--- src/rtl/vault_pkg.sv ---
// Shared definitions for the vault code-submit interface (frontend and controller).
package vault_pkg;

   localparam int unsigned CODE_W_DEFAULT = 4;

   // Controller status encodings
   localparam logic [1:0] ST_IDLE  = 2'b00;
   localparam logic [1:0] ST_GRANT = 2'b01;
   localparam logic [1:0] ST_DENY  = 2'b10;
   localparam logic [1:0] ST_LOCK  = 2'b11;

   typedef enum logic [2:0] {
      StIdle,
      StCollect,
      StSubmit,
      StWaitResp,
      StLocked
   } state_e;

endpackage

--- src/rtl/vault_keypad_frontend.sv ---
// Keypad frontend: collects serial digits, submits the code, captures the controller status.
module vault_keypad_frontend
   import vault_pkg::*;
#(
   parameter int unsigned CODE_W      = CODE_W_DEFAULT,
   parameter int unsigned TIMEOUT_CYC = 1000,
   localparam int unsigned DIG_W      = $clog2(CODE_W + 1)
) (
   input  logic              clk,
   input  logic              rst,
   input  logic              key_valid,
   input  logic              key_bit,
   input  logic              key_enter,
   input  logic              key_clear,
   input  logic [1:0]        status_in,
   output logic [CODE_W-1:0] code_out,
   output logic              submit,
   output logic [DIG_W-1:0]  digits,
   output logic              busy,
   output logic [1:0]        result,
   output logic              result_valid,
   output logic              entry_err,
   output logic              locked
);

   // Counter only has to reach TIMEOUT_CYC-1
   localparam int unsigned CNT_W = (TIMEOUT_CYC > 1) ? $clog2(TIMEOUT_CYC) : 1;

   state_e              state_q, state_d;
   logic [CODE_W-1:0]   sh_q, sh_d;
   logic [DIG_W-1:0]    dig_q, dig_d;
   logic [CNT_W-1:0]    cnt_q, cnt_d;
   logic [CODE_W-1:0]   code_q, code_d;
   logic [1:0]          res_q, res_d;
   logic                res_vld_q, res_vld_d;
   logic                err_q, err_d;

   // State and datapath registers, asynchronously cleared
   always_ff @(posedge clk or posedge rst) begin
      if (rst) begin
         state_q   <= StIdle;
         sh_q      <= '0;
         dig_q     <= '0;
         cnt_q     <= '0;
         code_q    <= '0;
         res_q     <= '0;
         res_vld_q <= 1'b0;
         err_q     <= 1'b0;
      end else begin
         state_q   <= state_d;
         sh_q      <= sh_d;
         dig_q     <= dig_d;
         cnt_q     <= cnt_d;
         code_q    <= code_d;
         res_q     <= res_d;
         res_vld_q <= res_vld_d;
         err_q     <= err_d;
      end
   end

   // Next-state logic: key priority clear > enter > valid, then inter-key timeout
   always_comb begin
      state_d   = state_q;
      sh_d      = sh_q;
      dig_d     = dig_q;
      cnt_d     = cnt_q;
      code_d    = code_q;
      res_d     = res_q;
      res_vld_d = 1'b0;
      err_d     = 1'b0;
      unique case (state_q)
         StIdle, StCollect: begin
            if (key_clear) begin
               sh_d    = '0;
               dig_d   = '0;
               cnt_d   = '0;
               state_d = StIdle;
            end else if (key_enter) begin
               cnt_d = '0;
               if (dig_q == DIG_W'(CODE_W)) begin
                  // code_out only ever changes here, so partial entries stay hidden
                  code_d  = sh_q;
                  state_d = StSubmit;
               end else begin
                  err_d   = 1'b1;
                  sh_d    = '0;
                  dig_d   = '0;
                  state_d = StIdle;
               end
            end else if (key_valid) begin
               if (dig_q != DIG_W'(CODE_W)) begin
                  sh_d  = {sh_q[CODE_W-2:0], key_bit};
                  dig_d = dig_q + 1'b1;
               end
               cnt_d   = '0;
               state_d = StCollect;
            end else if (state_q == StCollect) begin
               if (cnt_q == CNT_W'(TIMEOUT_CYC - 1)) begin
                  err_d   = 1'b1;
                  sh_d    = '0;
                  dig_d   = '0;
                  cnt_d   = '0;
                  state_d = StIdle;
               end else begin
                  cnt_d = cnt_q + 1'b1;
               end
            end
         end
         StSubmit: begin
            state_d = StWaitResp;
         end
         StWaitResp: begin
            // Fixed-latency capture; a repeated identical status is legal
            res_d     = status_in;
            res_vld_d = 1'b1;
            sh_d      = '0;
            dig_d     = '0;
            state_d   = (status_in == ST_LOCK) ? StLocked : StIdle;
         end
         StLocked: begin
            state_d = StLocked;
         end
         default: begin
            state_d = StIdle;
         end
      endcase
   end

   assign code_out     = code_q;
   assign submit       = (state_q == StSubmit);
   assign busy         = (state_q == StSubmit) || (state_q == StWaitResp);
   assign digits       = dig_q;
   assign result       = res_q;
   assign result_valid = res_vld_q;
   assign entry_err    = err_q;
   assign locked       = (state_q == StLocked);

endmodule

--- config.mk ---
export PLATFORM = asap7
export DESIGN_NAME = vault_keypad_frontend
export DESIGN_NICKNAME = d
export VERILOG_FILES = /design/src/rtl/vault_pkg.sv /design/src/rtl/vault_keypad_frontend.sv
export SDC_FILE = /design/constraint.sdc
export NUM_CORES = 1
export LEC_CHECK = 0
export ABC_AREA = 1
export BUFFER_PORTS_ARGS = -buffer_cell BUFx2_ASAP7_75t_R
export CORE_ASPECT_RATIO = 0.8
export CORE_MARGIN = 1
export CORE_UTILIZATION = 50
export CORNER = TC
export CTS_CLUSTER_DIAMETER = 15
export CTS_CLUSTER_SIZE = 14
export DETAILED_ROUTE_END_ITERATION = 7
export GPL_TIMING_DRIVEN = 0
export HOLD_SLACK_MARGIN = 10.0
export PLACE_DENSITY = 0.77
export SYNTH_ARGS = -nofsm -noshare
export SYNTH_HDL_FRONTEND = slang
export SYNTH_SLANG_ARGS = --single-unit
--- constraint.sdc ---
# times in ps, capacitances in fF
create_clock -name clk -period 330 [get_ports clk]
set_input_delay 66 -clock clk [delete_from_list [all_inputs] [get_ports clk]]
set_output_delay 66 -clock clk [all_outputs]
set_load 2 [all_outputs]
**Word-level counts from Yosys, hierarchy flattened**

Cells that the tools add are included.

- Memories: 0
- Output and inout bits: 14
- Memory bits (read-only): 0
- Flip-flop bits (word level): 28
- RAM bits: 0
- Latch bits: 0
- Logic and storage cells: 67
- Bits of input ports: 8

- Multiplexer cells: 35
- Add/sub/neg operators: 2
- Shift-type cells: 0
- Equal/unequal tests: 12
- Order comparisons: 0
- Bitwise gates (word level): 1
- Reduce and logical (&&, ||, !) cells: 9
- Multipliers: 0
- Div/mod/pow operators: 0

Operators by type and width:

| cell | count |
|---|---|
| 10-bit two-way mux | 5 |
| 3-bit two-way mux | 11 |
| 4-bit two-way mux | 7 |
| 5-bit inequality test (second input constant) | 3 |
| 3-bit one-hot mux with 4 select lines | 1 |
| 10-bit by 1-bit adder with 10-bit output (second input constant) | 1 |
| 10-bit == test (second input constant) | 1 |
| 1-bit two-way mux | 8 |
| 4-bit one-hot mux with 2 select lines | 1 |
| 3-bit by 2-bit == test with 1-bit output (second input constant) | 2 |
| 3-bit == test (second input constant) | 2 |
| 3-bit one-hot mux with 2 select lines | 1 |
| 5-bit AND reduction | 1 |
| 4-bit inequality test (second input constant) | 1 |
| 2-bit AND reduction | 2 |
| 4-bit AND reduction | 1 |
| 4-bit nonzero test | 1 |
| 3-bit by 1-bit adder with 3-bit output (second input constant) | 1 |
| 3-bit by 1-bit == test with 1-bit output (second input constant) | 1 |
| 3-bit logical NOT | 1 |
| 3-bit inequality test (second input constant) | 1 |
| 2-bit == test (second input constant) | 1 |
| 2-bit two-way mux | 1 |
| 2-bit nonzero test | 1 |
| 3 further kinds | 3 |

**Longest topological paths before layout**

Gate-level depths: netlist of run 1.

- Word-level depth: 7
- Gate-level depth with buffers: 8
- Mapped depth without buffers: 8

**Worst setup path before layout of run 1**

Ideal clock, no wire load.

- Path type: register to register
- Start point: register state_q[1]
- End point: register cnt_q[7]
- Required time: 309.5 ps
- Cell stages (with the launch flop): 8
- Path buffers: 0
- Arrival: 236.2 ps
- Period minus slack after synthesis: 256.7 ps
- Setup time: 20.5 ps
- Path slack: 73.3 ps
- Cells stage by stage: DFFASRHQNx1 > NAND2x2 > INVx3 > OAI21x1 > INVx5 > AND3x4 > AND2x4 > NOR2x2

- Cells in the longest elaborated chain, start to end: 3
- Elaborated cells on any way between the ends: 5

RTL lines:

| item | RTL line | RTL |
|---|---|---|
| start, declared | vault_keypad_frontend.sv:29 | `state_e state_q, state_d;` |
| start signal, assigned | vault_keypad_frontend.sv:41 | `state_q <= StIdle;` |
| start signal, assigned | vault_keypad_frontend.sv:50 | `state_q <= state_d;` |
| 3-bit by 1-bit == test with 1-bit output or 3-bit logical NOT (tied branches) | vault_keypad_frontend.sv:71, vault_keypad_frontend.sv:97 |  |
| 4-bit nonzero test (no source line) or 2-bit OR reduction (tied branches) | n/a |  |
| 2-bit AND reduction (no source line) * | n/a |  |
| end signal, assigned | vault_keypad_frontend.sv:53 | `cnt_q <= cnt_d;` |
| end, declared | vault_keypad_frontend.sv:32 | `logic [CNT_W-1:0] cnt_q, cnt_d;` |

Every way passes the cells marked *; elsewhere a longest branch is shown, timed or not.
A chain may end at the register's enable or synchronous reset.

**Final worst setup path of run 1**

- Start point: register state_q[1]
- End point: output submit

- Cells in the longest elaborated chain, start to end: 1

RTL lines:

| item | RTL line | RTL |
|---|---|---|
| 3-bit by 2-bit == test with 1-bit output | vault_keypad_frontend.sv:130 | `assign submit = (state_q == StSubmit);` |
| end, declared | vault_keypad_frontend.sv:17 | `output logic submit,` |

Every way passes these cells.

==> summary.txt, run 1 <==
Outcome
  • Status: complete, no violations

Power and ir drop
  • Leak: 20.76 nW
  • Power Density: 4137 mW/mm²
  • Maximum VDD drop: 2.151 mV

Floorplan
  • Initial Util: 0.5182
  • Die H: 8.393 µm
  • Die area: 83.85 µm²
  • Chip width: 9.991 µm
  • Ports: 22
  • Std cell rows: 23
  • Core ar.: 49.30 µm²

Finish
  • Design area: 29.82 µm²
  • Layout Area Growth over Synthesis: 16.72%
  • Fraction of layout cells with a size suffix above 1: 0.2436
  • Most frequent cells in the layout: INVx1, DFFASRHQNx1, TIEHIx1
  • Final non-filler cell total: 280
  • Antenna Cells: 0
  • Most common cell after layout, fill and taps aside: INVx1
  • Fin util: 0.6049
  • Final net count: 244
  • Fill count: 289

Detailed routing
  • Starting DRC count in detailed routing: 28
  • Vias/cell: 5.761
  • Avg WL per Cell: 1.425 µm
  • First-pass iteration count of the detailed router: 4
  • Routed Antenna Nets: 0
  • Routed wire length: 399 µm
  • Remaining DRCs: 0
  • DR vias: 1,613

Clock network
  • Clk slew on worst S/H paths: 43 ps
  • Total setup buffers inserted after CTS: 0
  • CTS Sinks: 28
  • Worst-case clock buffer depth: 2
  • # H-tree levels: 1
  • Number of buffers created by CTS: 3
  • CTS tree: built
  • Post-CTS sizing: 0
  • Clock root cell: BUFx2
  • Worst-skew pair later-pin latency: 51 ps
  • # hold bufs at CTS: 0

Logic synthesis
  • Distinct cells, synth: 28
  • Yosys warning total: 1
  • Post-Syn Area per Cell: 0.1396 µm²
  • Mapped cell area: 25.54 µm²
  • Cells after synthesis: 183
  • Synthesized flop and latch total: 28
  • Post-synthesis sequential area ratio: 0.4155

GRT
  • Vias in the first global route: 1,571
  • First-pass GRT wire length: 689 µm
  • Total GRT Usage: 0.06449
  • Largest net degree at the start of global routing: 29
  • Grt ovf: 0

Timing
  • Final TNS setup: 0 ps
  • Min Clock Period, post-route: 287.9 ps
  • Final period utilization: 0.8725
  • Final Hold Fails: 0
  • RSZ-0062 raised after global routing: false
  • Slew Viols, Final: 0
  • Setup violators final: 0
  • Fmax: 3473 MHz
  • Setup Skew: 4.654 ps
  • Slew @ Worst Pin: 237.9 ps
  • Hold Worst Slack: 30.33 ps
  • Max-slew headroom: 0.2566

Placed design
  • IO Port Bufs: 21
  • Placed instance count: 277
  • Placed instance area: 29.60 µm²
  • GP Congestion: 0.5094
  • Dpl hpwl: 316.4 µm

Setup path
  • Startpoint Class: flop
  • Worst EP required: 264 ps
  • CP max FO: 4
  • Critical path class: reg -> out
  • WP data arrival: 222 ps
  • CP endpoint kind: output port

Worst hold path
  • Hold crit path type: in -> reg

Job
  • Max Cap Viol: 0
-- Yosys cell counts --
master | n | share of area
AND4x1 | 1 | 0.0040
AND2x4 | 1 | 0.0057
AND3x2 | 1 | 0.0040
TIEHIx1 | 1 | 0.0017
DFFASRHQNx1 | 28 | 0.42
INVx4 | 1 | 0.0034
AOI211x1 | 1 | 0.0068
NAND2x2 | 6 | 0.034
INVx3 | 2 | 0.0057
AO221x2 | 1 | 0.0063
AO21x1 | 12 | 0.041
AND3x4 | 2 | 0.016
AOI21x1 | 7 | 0.032
OAI21x1 | 14 | 0.064
AND3x1 | 9 | 0.031
AND2x2 | 2 | 0.0068
NOR2x1 | 20 | 0.068
INVx2 | 5 | 0.011
INVx5 | 1 | 0.0040
OR3x1 | 2 | 0.0068
NAND2x1 | 13 | 0.045
NOR2x2 | 8 | 0.046
AO32x1 | 1 | 0.0046
AND4x2 | 1 | 0.0046
NAND3x1 | 10 | 0.063
XOR2x2 | 2 | 0.013
AO22x1 | 1 | 0.0051
INVx1 | 30 | 0.051
-- stage by stage --
| stage | worst slack, ps | power [mW] |
|---|---|---|
| final | 42.08 | 0.1234 |
| after CTS | 39.77 | 0.1252 |
| after global routing | 33.12 | 0.1288 |
| after global placement | 49.30 | 0.08827 |
| after floorplan | 73.30 | 0.08322 |
| after detailed placement | 48.52 | 0.08846 |
-- final timing paths --
path / from / endpoint / slack [ps] / cells after the start
worst max-delay path: state_q[1] / submit / 42 / 3
worst min-delay path: status_in[0] / state_q[2] / 30 / 2
worst max register to register: state_q[1] / cnt_q[7] / 48 / 7
worst min register to register: cnt_q[8] / cnt_q[8] / 58 / 1
max in group asynchronous: rst / state_q[0] / 221 / 2
min in group asynchronous: rst / digits[1] / 70 / 2
-- layer usage --
metal  wire length (µm)  vias to the layer above  GRT usage
M5                   13                        0    0.02475
M3                  182                       69     0.1182
M4                   38                       14    0.01991
M1                    -                      654          -
M6                    0                        0          0
M7                    0                        -          0
M2                  164                      876     0.1540
-- cell families (layout without fill, tap and decap cells) --
family	after synthesis	after routing	synth area share
compound gates	37	37	0.1598
buf+inv	39	63	0.07591
other cells	1	28	0.001712
xor+xnor	2	2	0.01256
simple gates	76	76	0.3345
flops	28	28	0.4155
-- where the power goes --
group / switching (mW) / internal [mW]
sequential: 0.00199 / 0.0619
combinational: 0.0155 / 0.00659
clock: 0.0278 / 0.00957
-- registers in the layout, indices dropped and copies added (netlist names) --
register      cells
cnt_q            10
code_out          4
sh_q              4
digits            3
state_q           3
result            2
entry_err         1
result_valid      1
-- area by class of cell --
| cell class | count | area, µm² | share of cell area |
|---|---|---|---|
| tap | 46 | 1.341 | 0.04499 |
| sequential | 28 | 10.61 | 0.3560 |
| inverter | 39 | 1.939 | 0.06504 |
| multi-input combinational | 115 | 12.95 | 0.4342 |
| tie | 28 | 1.225 | 0.04108 |
| clock buffer | 3 | 0.2187 | 0.007335 |
| timing repair buffer | 21 | 1.531 | 0.05134 |
-- critical path, cell delays in order, from the launching register on --
cell and delay (ps):
DFFASRHQNx1 89, INVx1 22, AND3x1 34, BUFx2 25
Power figures use the tool's default switching activity.
==> inputs of run 2 (changes only) <==
- CORE_UTILIZATION: 50 -> 45
- PLACE_DENSITY: 0.77 -> 0.63
==> run 2 against run 1 <==
  * Non-clock buffer count did not move
  * Clock power grew 10%
  * Flip-flop and latch count unchanged
  * Critical path depth unchanged
  * Count of clock-buffer cells in the layout unchanged
  * Register-to-register slack worse by 3 ps
  * Combinational power hardly changed
  * Worst setup slack worse by 3.5 ps
  * Total power up 3.2%
  * Critical endpoint unchanged
  * Highest routed layer unchanged
==> summary.txt, run 2 (same netlist as run 1, synthesis figures left out) <==
Timing
  • Setup Skew: 7.111 ps (+2.457 ps)
  • Slew Viols, Final: 0 (unchanged)
  • Fmax: 3431 MHz (-1.2%)
  • Fin worst setup slack: 38.55 ps (-3.533 ps)
  • Max-slew headroom: 0.2485 (-0.008125)
  • Final TNS setup: 0 ps (unchanged)
  • Slew @ Worst Pin: 240.5 ps (+2.600 ps)
  • Final period utilization: 0.8832 (+0.01070)
  • Setup violators final: 0 (unchanged)
  • Final Hold Fails: 0 (unchanged)
  • RSZ-0062 raised after global routing: false
  • Min Clock Period, post-route: 291.5 ps (+3.533 ps)

Detailed routing
  • M2 Wirelength: 190 µm (+16%)
  • Starting DRC count in detailed routing: 33 (+18%)
  • M4 wire length: 34 µm (-11%)
  • Vias/cell: 5.618 (-2.5%)
  • Avg WL per Cell: 1.445 µm (+1.4%)
  • Routed Antenna Nets: 0 (unchanged)
  • Remaining DRCs: 0 (unchanged)
  • DR vias: 1,590 (-1.4%)
  • First-pass iteration count of the detailed router: 3 (-1)
  • DR WL M3: 173 µm (-4.9%)
  • Routed wire length: 409 µm (+2.5%)
  • DR top layer: M5

Placed design
  • Dpl hpwl: 332.2 µm (+5.0%)
  • IO Port Bufs: 21 (unchanged)
  • Placed instance area: 29.66 µm² (+0.20%)
  • GP Congestion: 0.5112 (+0.35%)
  • Place WS: 48.84 ps (+0.3271 ps)

Finish
  • Largest register by flop count: cnt_q
  • Fraction of layout cells with a size suffix above 1: 0.2468 (+0.003219)
  • Layout Area Growth over Synthesis: 17.24%
  • Antenna Cells: 0 (unchanged)
  • Fill count: 317 (+9.7%)
  • Most common cell after layout, fill and taps aside: INVx1
  • Number of flip-flops under the largest register name: 10 (unchanged)
  • Fin util: 0.5522 (-0.05270)
  • Most frequent cells in the layout: INVx1, DFFASRHQNx1, TIEHIx1
  • Design area: 29.95 µm² (+0.44%)
  • Final net count: 244 (unchanged)

Clock network
  • Clk slew on worst S/H paths: 49 ps (+6 ps)
  • Clock root cell: BUFx2
  • # hold bufs at CTS: 0 (unchanged)
  • Post-CTS sizing: 0 (unchanged)
  • # H-tree levels: 1 (unchanged)
  • Worst-skew pair later-pin latency: 54 ps (+3 ps)
  • CTS tree: built
  • Number of buffers created by CTS: 3 (unchanged)
  • Worst-case clock buffer depth: 2 (unchanged)
  • Total setup buffers inserted after CTS: 0 (unchanged)
  • CTS Sinks: 28 (unchanged)

GRT
  • Vias in the first global route: 1,498 (-4.6%)
  • First-pass GRT wire length: 691 µm (+0.29%)
  • Grt ovf: 0 (unchanged)
  • Largest net degree at the start of global routing: 29 (unchanged)
  • Total GRT Usage: 0.05987 (-0.004626)

Floorplan
  • Ports: 22 (unchanged)
  • Die H: 8.738 µm (+4.1%)
  • Std cell rows: 24 (+4.3%)
  • Die area: 91.08 µm² (+8.6%)
  • Initial Util: 0.4710 (-0.04723)
  • Core ar.: 54.24 µm² (+10%)
  • Chip width: 10.42 µm (+4.3%)

Power and ir drop
  • Internal power: 0.07925 mW (+1.5%)
  • Maximum VDD drop: 1.548 mV (-28%)
  • Leak: 20.84 nW (+0.37%)
  • Clock share of power: 0.324 (+0.021)
  • Flop pwr share: 0.502 (-0.016)
  • Power Total: 0.1273 mW (+3.2%)
  • Net Sw Frac: 0.3770 (+0.009923)
  • Combinational Power Share: 0.174 (-0.005)
  • Power Density: 4249 mW/mm² (+2.7%)
  • Net switching power: 0.04798 mW (+5.9%)

Worst hold path
  • Hold depth: 2 (unchanged)
  • Hold crit path type: in -> reg

Setup path
  • Startpoint Class: flop
  • FF-to-FF path depth: 7 (unchanged)
  • R2R Setup Slk: 45 ps (-3 ps)
  • CP max FO: 4 (unchanged)
  • Slowest stage cell, crit path: DFFASRHQNx1
  • Critical Path, Cell by Cell: INVx1 > AND3x1 > BUFx2
  • WP data arrival: 225 ps (+4 ps)
  • Critical Path Max Stage Delay: 91 ps (+2 ps)
  • Worst EP required: 264 ps (about the same)
  • Critical path class: reg -> out
  • CP endpoint kind: output port

Outcome
  • Status: complete, no violations

Job
  • Max Cap Viol: 0 (unchanged)
[run 2: path summary, 6_finish.rpt]
path,startpoint,endpoint
setup / recovery,state_q[1],submit
hold / removal,status_in[0],state_q[2]
setup reg to reg,state_q[1],cnt_q[7]
hold reg to reg,cnt_q[2],cnt_q[2]
max in group asynchronous,rst,cnt_q[7]
min in group asynchronous,rst,cnt_q[6]
[run 2: power by group through the flow]
| stage | combinational (mW) | sequential, mW | clock, mW |
|---|---|---|---|
| after floorplan | 0.0172 | 0.0661 | 0 |
| after global placement | 0.0223 | 0.0662 | 0 |
| after detailed placement | 0.0223 | 0.0663 | 0 |
| after CTS | 0.0223 | 0.0639 | 0.0429 |
| after global routing | 0.0237 | 0.0640 | 0.0459 |
| final | 0.0222 | 0.0639 | 0.0412 |
[run 2: final cells by class]
cell class,instances,area (µm²),area share
timing repair buffer,21,1.531,0.05112
sequential,28,10.61,0.3544
clock inverter,1,0.07290,0.002434
inverter,39,1.939,0.06475
tie,28,1.225,0.04090
clock buffer,3,0.2187,0.007303
multi-input combinational,115,12.95,0.4323
tap,48,1.400,0.04674
[run 2: through the flow]
stage / cells / hold WS, ps
after floorplan: 210 / 57.32
after global placement: 279 / 59.60
after detailed placement: 279 / 59.36
after CTS: 283 / 22.90
after global routing: 283 / 19.32
final: 283 / 23.21
[run 2: per-layer routing]
layer / vias to the layer above / GRT usage
M1: 655 / -
M2: 866 / 0.1561
M3: 57 / 0.1010
M4: 12 / 0.02156
M5: 0 / 0.01631
M6: 0 / 0
M7: - / 0
[run 2: worst max-delay path, delay by kind of cell (launching register included)]
family | cells | cell delay, ps
buffers and inverters | 2 | 47
and+or+nand+nor | 1 | 33
DFF | 1 | 91
